===== src/rtl/ptw_arb_pkg.sv =====
// Shared definitions for the page-table-walker memory arbiter and the memory subsystem.
// Holds the FSM encoding, walker identifiers and the default RAM window.
package ptw_arb_pkg;

    typedef enum logic [1:0] {
        ST_IDLE    = 2'd0,
        ST_READ    = 2'd1,
        ST_CAPTURE = 2'd2,
        ST_DONE    = 2'd3
    } arb_state_t;

    localparam logic OWNER_IMEM = 1'b0;
    localparam logic OWNER_DMEM = 1'b1;

    localparam logic [31:0] DEF_RAM_BASE = 32'h8000_0000;
    localparam logic [31:0] DEF_RAM_SIZE = 32'd50000000;
    localparam int          DEF_IDX_W    = 24;

    // The lower-bound test is needed because addr - base wraps when addr < base.
    function automatic logic pte_addr_ok(input logic [31:0] addr,
                                         input logic [31:0] base,
                                         input logic [31:0] size);
        logic [31:0] offset;
        offset = addr - base;
        return (addr[1:0] == 2'b00) && (addr >= base) && (offset < size);
    endfunction

endpackage


===== src/rtl/rr_arbiter2.sv =====
// Two-requester round-robin picker; on a tie the requester that did not win last time is granted.
// req[0] is the IMEM walker, req[1] the DMEM walker.
module rr_arbiter2
    import ptw_arb_pkg::*;
(
    input  logic [1:0] req,
    input  logic       last_grant,
    input  logic       advance,
    output logic [1:0] grant,
    output logic       next_last_grant
);

    always_comb begin
        grant           = 2'b00;
        next_last_grant = last_grant;
        if (advance) begin
            unique case (req)
                2'b01:   grant = 2'b01;
                2'b10:   grant = 2'b10;
                2'b11:   grant = (last_grant == OWNER_DMEM) ? 2'b01 : 2'b10;
                default: grant = 2'b00;
            endcase
            if (grant != 2'b00) begin
                next_last_grant = grant[1] ? OWNER_DMEM : OWNER_IMEM;
            end
        end
    end

endmodule


===== src/rtl/ptw_mem_arbiter.sv =====
// Arbitrates the unified RAM read port between the IMEM and DMEM page-table walkers,
// with address checking, one-cycle response pulses and a busy flag for the hazard unit.
//
//   state   | meaning
//   --------+-------------------------------------------------------------
//   IDLE    | sample requests, pick winner, check PTE address
//   READ    | RAM read strobe and word index presented for one cycle
//   CAPTURE | RAM data valid, registered into owner's response data
//   DONE    | owner's response pulse; requests ignored
module ptw_mem_arbiter
    import ptw_arb_pkg::*;
#(
    parameter logic [31:0] RAM_BASE = DEF_RAM_BASE,
    parameter logic [31:0] RAM_SIZE = DEF_RAM_SIZE,
    parameter int          IDX_W    = DEF_IDX_W
) (
    input  logic             clk,
    input  logic             rst,

    input  logic             i_req,
    input  logic [31:0]      i_addr,
    output logic             i_resp_valid,
    output logic [31:0]      i_resp_data,
    output logic             i_resp_fault,

    input  logic             d_req,
    input  logic [31:0]      d_addr,
    output logic             d_resp_valid,
    output logic [31:0]      d_resp_data,
    output logic             d_resp_fault,

    output logic             mem_rd_en,
    output logic [IDX_W-1:0] mem_word_idx,
    input  logic [31:0]      mem_rdata,

    output logic             busy,
    output logic             owner
);

    arb_state_t       state_q, state_d;
    logic             last_grant_q, last_grant_d;

    logic [1:0]       grant;
    logic             arb_last_grant;
    logic             sel_owner;
    logic [31:0]      sel_addr;
    logic [31:0]      sel_offset;
    logic             sel_ok;

    logic             rd_en_d;
    logic [IDX_W-1:0] idx_d;
    logic             i_valid_d, d_valid_d;
    logic             i_fault_d, d_fault_d;
    logic [31:0]      i_data_d, d_data_d;

    rr_arbiter2 u_rr (
        .req             ({d_req, i_req}),
        .last_grant      (last_grant_q),
        .advance         (state_q == ST_IDLE),
        .grant           (grant),
        .next_last_grant (arb_last_grant)
    );

    assign sel_owner  = grant[1] ? OWNER_DMEM : OWNER_IMEM;
    assign sel_addr   = grant[1] ? d_addr : i_addr;
    assign sel_offset = sel_addr - RAM_BASE;
    assign sel_ok     = pte_addr_ok(sel_addr, RAM_BASE, RAM_SIZE);

    always_comb begin
        state_d      = state_q;
        last_grant_d = last_grant_q;
        rd_en_d      = 1'b0;
        idx_d        = '0;
        i_valid_d    = 1'b0;
        d_valid_d    = 1'b0;
        i_fault_d    = 1'b0;
        d_fault_d    = 1'b0;
        i_data_d     = i_resp_data;
        d_data_d     = d_resp_data;

        unique case (state_q)
            ST_IDLE: begin
                if (grant != 2'b00) begin
                    last_grant_d = arb_last_grant;
                    if (sel_ok) begin
                        state_d = ST_READ;
                        rd_en_d = 1'b1;
                        idx_d   = sel_offset[IDX_W+1:2];
                    end else begin
                        // Rejected requests skip the RAM entirely and answer next cycle.
                        state_d = ST_DONE;
                        if (sel_owner == OWNER_DMEM) begin
                            d_valid_d = 1'b1;
                            d_fault_d = 1'b1;
                            d_data_d  = '0;
                        end else begin
                            i_valid_d = 1'b1;
                            i_fault_d = 1'b1;
                            i_data_d  = '0;
                        end
                    end
                end
            end
            ST_READ: begin
                state_d = ST_CAPTURE;
            end
            ST_CAPTURE: begin
                state_d = ST_DONE;
                if (last_grant_q == OWNER_DMEM) begin
                    d_valid_d = 1'b1;
                    d_data_d  = mem_rdata;
                end else begin
                    i_valid_d = 1'b1;
                    i_data_d  = mem_rdata;
                end
            end
            ST_DONE: begin
                state_d = ST_IDLE;
            end
            default: begin
                state_d = ST_IDLE;
            end
        endcase
    end

    always_ff @(posedge clk) begin
        if (rst) begin
            state_q      <= ST_IDLE;
            last_grant_q <= OWNER_DMEM;
            mem_rd_en    <= 1'b0;
            mem_word_idx <= '0;
            i_resp_valid <= 1'b0;
            i_resp_fault <= 1'b0;
            i_resp_data  <= '0;
            d_resp_valid <= 1'b0;
            d_resp_fault <= 1'b0;
            d_resp_data  <= '0;
        end else begin
            state_q      <= state_d;
            last_grant_q <= last_grant_d;
            mem_rd_en    <= rd_en_d;
            mem_word_idx <= idx_d;
            i_resp_valid <= i_valid_d;
            i_resp_fault <= i_fault_d;
            i_resp_data  <= i_data_d;
            d_resp_valid <= d_valid_d;
            d_resp_fault <= d_fault_d;
            d_resp_data  <= d_data_d;
        end
    end

    assign busy  = (state_q != ST_IDLE);
    assign owner = last_grant_q;

endmodule


===== config.mk =====
export PLATFORM = ihp-sg13g2
export DESIGN_NAME = ptw_mem_arbiter
export DESIGN_NICKNAME = d
export VERILOG_FILES = /design/src/rtl/ptw_arb_pkg.sv /design/src/rtl/rr_arbiter2.sv /design/src/rtl/ptw_mem_arbiter.sv
export SDC_FILE = /design/constraint.sdc
export NUM_CORES = 1
export LEC_CHECK = 0
export ABC_AREA = 1
export BUFFER_PORTS_ARGS = -buffer_cell sg13g2_buf_1
export CAP_MARGIN = 20
export CELL_PAD_IN_SITES_DETAIL_PLACEMENT = 0
export CELL_PAD_IN_SITES_GLOBAL_PLACEMENT = 1
export CORE_MARGIN = 20
export CORE_UTILIZATION = 39
export DETAILED_ROUTE_END_ITERATION = 7
export PLACE_DENSITY_LB_ADDON = 0.1
export SLEW_MARGIN = 30
export SYNTH_ARGS = -nofsm -noshare
export SYNTH_HDL_FRONTEND = slang
export SYNTH_SLANG_ARGS = --single-unit

===== constraint.sdc =====
create_clock -name clk -period 2.3 [get_ports clk]
set_input_delay 0.115 -clock clk [delete_from_list [all_inputs] [get_ports clk]]
set_output_delay 0.115 -clock clk [all_outputs]
set_load 0.005 [all_outputs]

==> impl_results.md, run 1 <==
* Critical Path RT at 2.47 ns
* Vias per cell at 4.60
* CORE AREA at 22,600 um^2
* Global-route wire length before repair at 32,900 um
* Switch share at 25.5%
* Core Rows at 39
* Outcome: finished with violations
* Setup-failing EPs final at 0
* ANT nets after route at 0
* Final slew viol count at 0
* Largest net degree at the start of global routing at 17
* Antenna diodes at 0
* GPL Wtd Cong at 0.549
* Metal2 WL at 11,900 um
* Initial core utilization at 40.7%
* VDD IR-drop max at 0.0111 V
* Vias in the first global route at 4,846
* DRT Pass-1 Iters at 4
* Period utilization at 90.2%
* Max_slew headroom at 90.7%
* Endpoints failing hold at 0
* Slowest-stage cell, CP: dfrbpq_1
* Fin Setup TNS at 0 ns
* Critical path class: reg -> reg
* Logic pwr share at 29.0%
* Internal Power at 4790 uW
* Worst Path Max Fanout at 8
* Clock share of power at 23.7%
* Post-synthesis instance total at 636
* RSZ-0062 raised after global routing: no
* Initial DRC Count at 158
* Die ar. at 37,400 um^2
* CP max stage delay at 0.20 ns
* Die Y at 193 um
* Die Width at 193 um
* Clock Root Buffer: buf_8
* Most common cell on crit path: nand2_1
* Reg clk slew, reported paths at 0.03 ns
* DRC at 0
* Worst Clk Skew at 0.00334 ns
* Total of max-cap violations at 0
* PwrDens at 534 nW/um^2
* Largest family of logic cells by synthesized area: simple AND/OR/NAND/NOR gates
* Initial antenna violation count at 0
* Yosys warns at 1
* TritonCTS Buffers at 17
* Measured slew at the worst slew-check pin at 0.233 ns
* Tightest Hold Check Type: in -> reg
* Failing checks: max-fanout violations
* Syn avg cell area at 14.4 um^2
* Total track usage at 7.87%
* Post-synthesis mux area share at 0.592%
* Commonest non-fill, non-tap cell in the layout: buf_1
* CTS tree: done
* Clock tree buffer depth at 2
* Clk sinks at 96
* Worst setup EP type: flip-flop
* Simple-gate area share of the yosys netlist at 35.0%
* Peak Freq at 482 MHz
* CP Cell Sequence: nor2_2 -> nand3_1 -> buf_1 -> buf_1 -> o21ai_1 -> nand2_1 -> nor2_1 -> nand2_1 -> nand2_1 -> nand2_1 -> nand2_1 -> nand2_2 -> nand2_2 -> nand2_2 -> buf_2 -> buf_1 -> nand3_1 -> nand2_1 -> nor2b_1
* WL Metal4 at 176 um
* Max-fanout violation count at 1
* Synth Register Bits at 96
* DR WL Metal3 at 9470 um
* Leakage power at 0.712 uW
* WP buf/inv at 4
* Congestion Overflow GR at 0
* Syn Std Cell Area at 9190 um^2
* Switching pwr at 1640 uW
* Critical Path AT at 2.25 ns
* Synth-to-layout area growth at 31.2%
* Delay-heaviest family, CP: simple AND/OR/NAND/NOR gates
* Filler cells at 1,340
* Count of unique library cells instantiated by Yosys at 24
* Xor/xnor share of the synthesized area at 0%
* Nets at 1,070
* H-tree depth at 4
* Startpoint Class: flip-flop
* Seq pwr share at 47.3%
* Via count at 4,451
* Routed WL at 21,600 um
* Drt wl/cell at 22.3 um
* # Taps at 0
* Placed cells at 936
* Io pins at 195
* Commonest cells after routing, fill and taps aside: buf_1 (240), nand2_1 (193), dfrbpq_1 (96), tiehi (96), inv_1 (82)
* Compound-Gate Fraction of Synth Area at 2.09%
* Final non-filler cell total at 968
* Ratio of cells with drive above 1 in the final layout at 3.72%
* IO Port Bufs at 194
* Sequential share of the synthesized area at 51.2%
* Post-DP HPWL at 18,200 um
* Final Critical Period at 2.08 ns
* Worst skew pair latency at 0.30 ns
-- tightest hold or removal path: cells and delay by family --
family                 cells  cell delay [ns]
AOI/OAI and AO/OA          1             0.07
and+or+nand+nor            1             0.05
buffers and inverters      1             0.06
-- cell families after synthesis --
kind of cell,count (synthesis)
AOI/OAI and AO/OA,21
buffers and inverters,122
DFF,96
muxes,3
other,1
and+or+nand+nor,393
-- cells in the mapped netlist, drive strengths merged --
library cell | number | area (um^2)
a22oi | 1 | 10.8
nand3 | 69 | 626
nor4 | 2 | 21.8
nor2b | 76 | 689
nand2b | 11 | 99.8
nor2 | 26 | 192
o21ai | 13 | 118
nand2 | 201 | 1490
and3 | 2 | 25.4
inv | 82 | 446
buf | 40 | 572
nand3b | 4 | 50.8
mux2 | 3 | 54.4
nand4 | 1 | 10.9
a21oi | 7 | 63.5
tiehi | 1 | 7.26
dfrbpq | 96 | 4700
nor3 | 1 | 9.07
-- metal layers --
layer	global-route usage (%)	part of all wire [%]	up-vias
Metal3	12.6	44	24
Metal4	0.108	0.81	2
Metal5	0	0.43	-
Metal1	-	-	2577
Metal2	19.6	55	1848
-- power groups by stage --
stage | combinational, uW | sequential [uW] | clock, uW
final | 1860 | 3040 | 1520
after global routing | 2130 | 3080 | 1630
after CTS | 1880 | 3050 | 1570
after detailed placement | 1860 | 3070 | 0
after global placement | 1840 | 3060 | 0
after floorplan | 1380 | 3040 | 0
-- path summary, 6_finish.rpt --
check | from | endpoint | slack, ns | cells after the start
max | state_q[0] | d_resp_data[15] | 0.22 | 19
min | d_addr[4] | mem_word_idx[2] | 0.03 | 3
max reg2reg | state_q[0] | d_resp_data[15] | 0.22 | 19
min reg2reg | state_q[1] | state_q[1] | 0.30 | 1
-- cell type report --
class | instances | area (um^2) | area share, %
clock buffer | 17 | 749 | 6.22
inverter | 82 | 446 | 3.70
multi-input combinational | 417 | 3460 | 28.7
sequential | 96 | 4700 | 39.0
tie | 96 | 697 | 5.78
timing repair buffer | 260 | 2000 | 16.6
-- what timing repair did --
item	CTS	global route
endpoints found under the setup margin	0	41
endpoints found under the hold margin	7	0
hold buffers	10	0
setup buffers	0	5
gates resized for setup	0	8
-- through the flow --
stage	worst slack [ns]	hold slack, ns	instance area [um^2]	power (uW)	utilization, %
floorplan	0.679	0.171	9880	4420	-
global placement	0.235	0.289	11100	4900	49.1
detailed placement	0.173	0.298	11100	4930	49.1
CTS	0.150	0.0131	12000	6500	53.2
global route	0.0156	0.00565	12100	6840	53.4
finish	0.224	0.0261	12100	6430	53.4
-- flip-flops by register name, indices dropped and copies added (netlist names) --
register and count:
d_resp_data 32, i_resp_data 32, mem_word_idx 24, state_q 2
d_resp_fault 1, d_resp_valid 1, i_resp_fault 1, i_resp_valid 1
mem_rd_en 1, owner 1
Note: power is estimated with default switching activity, not from simulation.
==> run 2: changes to the inputs <==
==> constraint.sdc (replaced) <==
create_clock -name clk -period 2.3 [get_ports clk]
set_input_delay 0 -clock clk [delete_from_list [all_inputs] [get_ports clk]]
set_output_delay 0 -clock clk [all_outputs]
set_load 0.005 [all_outputs]
==> impl_results.md, run 2 (synthesized netlist as in run 1, its figures left out) <==
* Post-DP HPWL at 18,000 um
* Vias in the first global route at 5,215
* Via count at 4,833
* Metal2 WL at 12,500 um
* Final slew viol count at 0
* Leakage power at 0.660 uW
* Hold Crit Depth at 6
* # Taps at 0
* DRT Pass-1 Iters at 4
* Global-route wire length before repair at 34,600 um
* Congestion Overflow GR at 0
* DRC at 0
* Reg clk slew, reported paths at 0.03 ns
* Routed WL at 22,700 um
* Hold Crit Start: d_addr[1]
* Period utilization at 92.1%
* VDD IR-drop max at 0.0149 V
* Total track usage at 8.24%
* Commonest non-fill, non-tap cell in the layout: buf_1
* IO Port Bufs at 194
* Max-fanout violation count at 1
* Min-Delay Endpoint: mem_rd_en
* Setup-failing EPs final at 0
* Worst skew pair latency at 0.30 ns
* ANT nets after route at 0
* Worst R2R Setup Slack at 0.18 ns
* Initial antenna violation count at 0
* Multi-input gate area at 3460 um^2
* Finished Cell Area at 13,300 um^2
* Worst setup EP type: flip-flop
* Outcome: finished with violations
* Clock tree buffer depth at 2
* Initial core utilization at 40.7%
* Die Width at 193 um
* Synth-to-layout area growth at 44.3%
* Critical Path RT at 2.48 ns
* R2R Path Start: state_q[0]
* Top Registers: d_resp_data x32, i_resp_data x32, mem_word_idx x24
* Place WS at 0.114 ns
* Worst Clk Skew at 0.00229 ns
* Core Rows at 39
* Dpl cell area at 11,100 um^2
* DR WL Metal3 at 9850 um
* GPL Wtd Cong at 0.545
* Io pins at 195
* Die ar. at 37,400 um^2
* Nets at 1,147
* Measured slew at the worst slew-check pin at 0.409 ns
* Finished Core Util at 58.7%
* Failing checks: max-fanout violations
* FF/Latch Area at 4700 um^2
* R2R depth at 16
* Total of max-cap violations at 0
* Clock Root Buffer: buf_8
* Final worst slack at 0.183 ns
* Vias per cell at 4.62
* Worst Path Max Fanout at 8
* Initial DRC Count at 185
* Die Y at 193 um
* Largest net degree at the start of global routing at 17
* PwrDens at 497 nW/um^2
* Final Critical Period at 2.12 ns
* WL Metal4 at 283 um
* Commonest cells after routing, fill and taps aside: buf_1 (247), nand2_1 (193), dfrbpq_1 (96), tiehi (96)
* RSZ-0062 raised after global routing: yes
* Endpoints failing hold at 0
* Critical path class: reg -> reg
* Antenna diodes at 0
* Clk sinks at 96
* Tightest Hold Check Type: in -> reg
* TritonCTS Buffers at 17
* Filler cells at 1,276
* Reg2reg end: d_resp_data[24]
* Drt wl/cell at 21.7 um
* Critical Path AT at 2.29 ns
* CTS tree: done
* Max_slew headroom at 83.7%
* CORE AREA at 22,600 um^2
* Peak Freq at 472 MHz
* Ratio of cells with drive above 1 in the final layout at 3.25%
* H-tree depth at 4
* Startpoint Class: flip-flop
==> run 2: changes by cell type in the layout (fill, tap and decap cells not counted) <==
cell           delta
dlygate4sd3_1    +72
buf_2             -2
buf_1             +7
==> run 2: worst max-delay path, cell delays in order (launching register included) <==
cell and delay, ns:
dfrbpq_1 0.20, nor2_2 0.13, nand3_1 0.13, buf_1 0.11, buf_1 0.07, buf_1 0.15
o21ai_1 0.19, nand3b_1 0.12, nor2_1 0.13, nand2_2 0.08, nand2_2 0.06, nand2_2 0.12
buf_2 0.17, buf_1 0.16, nand3_1 0.07, nand2_1 0.05, nor2b_1 0.06
==> run 2: what timing repair did <==
| item | 4_1_cts | 5_1_grt |
|---|---|---|
| hold buffers | 82 | 0 |
| endpoints found under the setup margin | 0 | 61 |
| setup buffers | 0 | 7 |
| resized for setup | 0 | 6 |
| hold endpoints to repair | 92 | 0 |
==> run 2: stage by stage <==
stage          setup TNS [ns]  hold slack (ns)  power, uW  std cells
2_1_floorplan               0           0.0559       4420        731
3_5_place_dp                0            0.184       4940        939
6_report                    0           0.0773       6580       1045
4_1_cts                     0           0.0634       6640       1038
5_1_grt               -0.0152            0.111       7000       1045
3_3_place_gp                0            0.180       4920        939
==> run 2: power by group <==
part	total, uW	switching, uW	internal (uW)
sequential	3050	160	2890
clock	1530	491	1040
combinational	2010	1020	982
total	6580	1670	4910
==> run 2: worst max path at each step <==
stage                          start         endpoint  slack (ns)  cells past startpoint
after global routing      state_q[0]  d_resp_data[23]       -0.01                     16
after global placement    state_q[0]  i_resp_data[20]        0.17                     20
after detailed placement  state_q[0]  i_resp_data[21]        0.11                     20
after CTS                 state_q[0]  i_resp_data[28]        0.09                     20
final                     state_q[0]  d_resp_data[24]        0.18                     16
after floorplan           state_q[0]  d_resp_data[16]        0.68                     16
==> run 2: final cells by class <==
| cell class | count | share of cell area, % |
|---|---|---|
| inverter | 82 | 3.37 |
| tie | 96 | 5.25 |
| multi-input combinational | 417 | 26.1 |
| sequential | 96 | 35.5 |
| timing repair buffer | 337 | 24.2 |
| clock buffer | 17 | 5.65 |
==> run 2: routing by layer <==
layer / global-route usage (%) / share of wire, % / vias up
Metal2: 20.7 / 55 / 2058
Metal4: 0 / 1.2 / 0
Metal3: 13.1 / 43 / 53
Metal1: - / - / 2722
Metal5: 0 / 0 / -
==> run 3: changes to the inputs <==
SETUP_SLACK_MARGIN = 0.4   (was not set)
==> impl_results.md, run 3 (synthesized netlist as in run 1, its figures left out) <==
* Max-fanout violation count at 1
* Critical Path RT at 2.46 ns
* Hold Crit Start: d_addr[24]
* Total of max-cap violations at 0
* Largest net degree at the start of global routing at 17
* FF/Latch Area at 4710 um^2
* Nets at 1,170
* CP Cell Sequence: nor2_2 -> nand3_1 -> buf_2 -> buf_8 -> buf_8 -> nand2b_1 -> o21ai_1 -> nor2_1 -> nand3b_1 -> nor2_2 -> nand2_2 -> nand2_2 -> nand2_2 -> buf_1 -> buf_2 -> nand3_1 -> nand2_1 -> nor2b_1
* Die Width at 193 um
* Setup-failing EPs final at 0
* Vias per cell at 4.63
* Worst Clk Skew at 0.00339 ns
* Core Rows at 39
* RSZ-0062 raised after global routing: yes
* Final Critical Period at 1.82 ns
* Slowest-stage cell, CP: dfrbpq_2
* Initial DRC Count at 166
* DRT Pass-1 Iters at 4
* Period utilization at 79.0%
* Leakage power at 0.642 uW
* Multi-input gate area at 3510 um^2
* Crit path from: state_q[0]
* Startpoint Class: flip-flop
* Reg2reg end: i_resp_data[16]
* Vias in the first global route at 5,274
* Initial core utilization at 40.7%
* Commonest non-fill, non-tap cell in the layout: buf_1
* Synth-to-layout area growth at 49.5%
* Failing checks: max-fanout violations
* Commonest cells after routing, fill and taps aside: buf_1 (247), nand2_1 (183), tiehi (96)
* Reg clk slew, reported paths at 0.03 ns
* Worst Path Max Fanout at 6
* Top Registers: d_resp_data x32, i_resp_data x32, mem_word_idx x24
* DRC at 0
* Tightest Hold Check Type: in -> reg
* Worst setup EP type: flip-flop
* Via count at 4,940
* Final slew viol count at 0
* VDD IR-drop max at 0.00869 V
* H-tree depth at 4
* Most common cell on crit path: nand2_2
* GPL Wtd Cong at 0.545
* Worst skew pair latency at 0.30 ns
* CTS tree: done
* Worst R2R Setup Slack at 0.48 ns
* Global-route wire length before repair at 34,800 um
* PwrDens at 498 nW/um^2
* Max_slew headroom at 84.4%
* Routed WL at 23,200 um
* Critical Path End: i_resp_data[16]
* Clk sinks at 96
* CORE AREA at 22,600 um^2
* Peak Freq at 550 MHz
* CP max stage delay at 0.19 ns
* Filler cells at 1,242
* Io pins at 195
* Measured slew at the worst slew-check pin at 0.391 ns
* Antenna diodes at 0
* Clock Root Buffer: buf_8
* R2R depth at 18
* Ratio of cells with drive above 1 in the final layout at 7.30%
* IO Port Bufs at 194
* Placed cells at 939
* Initial antenna violation count at 0
* R2R Path Start: state_q[0]
* Die ar. at 37,400 um^2
* Clock tree buffer depth at 2
* Die Y at 193 um
* Congestion Overflow GR at 0
* Critical path class: reg -> reg
* Total track usage at 8.27%
* Post-DP HPWL at 18,000 um
* Final non-filler cell total at 1,068
* TritonCTS Buffers at 17
* Outcome: finished with violations
* Critical Path AT at 1.98 ns
* Fin Setup TNS at 0 ns
* # Taps at 0
* Endpoints failing hold at 0
* ANT nets after route at 0
* Drt wl/cell at 21.7 um
[run 3: per-layer routing]
| metal | routed length (um) | up-vias | GRT usage, % |
|---|---|---|---|
| Metal5 | 0 | - | 0 |
| Metal4 | 264 | 0 | 0 |
| Metal3 | 9990 | 62 | 13.2 |
| Metal2 | 13000 | 2107 | 20.7 |
| Metal1 | - | 2771 | - |
[run 3: repair_timing]
item,4_1_cts,5_1_grt
hold endpoints to repair,91,0
gates resized for setup,17,57
setup endpoints to repair,85,86
hold buffers,80,0
setup buffers,15,17
pin swaps,3,9
[run 3: how the worst min path moves through the flow]
stage                                   to  slack [ns]  cells after the start
after detailed placement   mem_word_idx[0]        0.18                      3
after CTS                 mem_word_idx[22]        0.04                      5
after global routing      mem_word_idx[22]        0.06                      5
after global placement     mem_word_idx[4]        0.18                      3
after floorplan               i_resp_fault        0.06                      1
final                     mem_word_idx[22]        0.05                      4
[run 3: metrics by stage]
stage	worst slack, ns	util (%)	total power, uW	hold slack (ns)	instance area [um^2]
4_1_cts	0.426	59.0	6710	0.0425	13300
5_1_grt	0.355	60.8	7260	0.0638	13700
6_report	0.483	60.8	6850	0.0539	13700
3_3_place_gp	0.166	49.2	4920	0.180	11100
3_5_place_dp	0.114	49.2	4940	0.184	11100
2_1_floorplan	0.679	-	4420	0.0559	9880
[run 3: where the power goes]
part	internal [uW]	total [uW]	switching, uW
clock	1040	1530	490
combinational	1170	2270	1090
sequential	2890	3050	158
[run 3: cell type report]
cell class | count | area share [%]
clock buffers | 17 | 5.46
repair buffers | 360 | 26.3
flip-flops and latches | 96 | 34.3
inverters | 82 | 3.30
multi-input cells | 417 | 25.6
tie cells | 96 | 5.07
[run 3: critical path, delay by kind of cell (launching register included)]
family                 cells  cell delay [ns]
flip-flops                 1             0.19
buffers and inverters      5             0.48
AND/OR/NAND/NOR           12             0.94
AO/OA/AOI/OAI              1             0.07
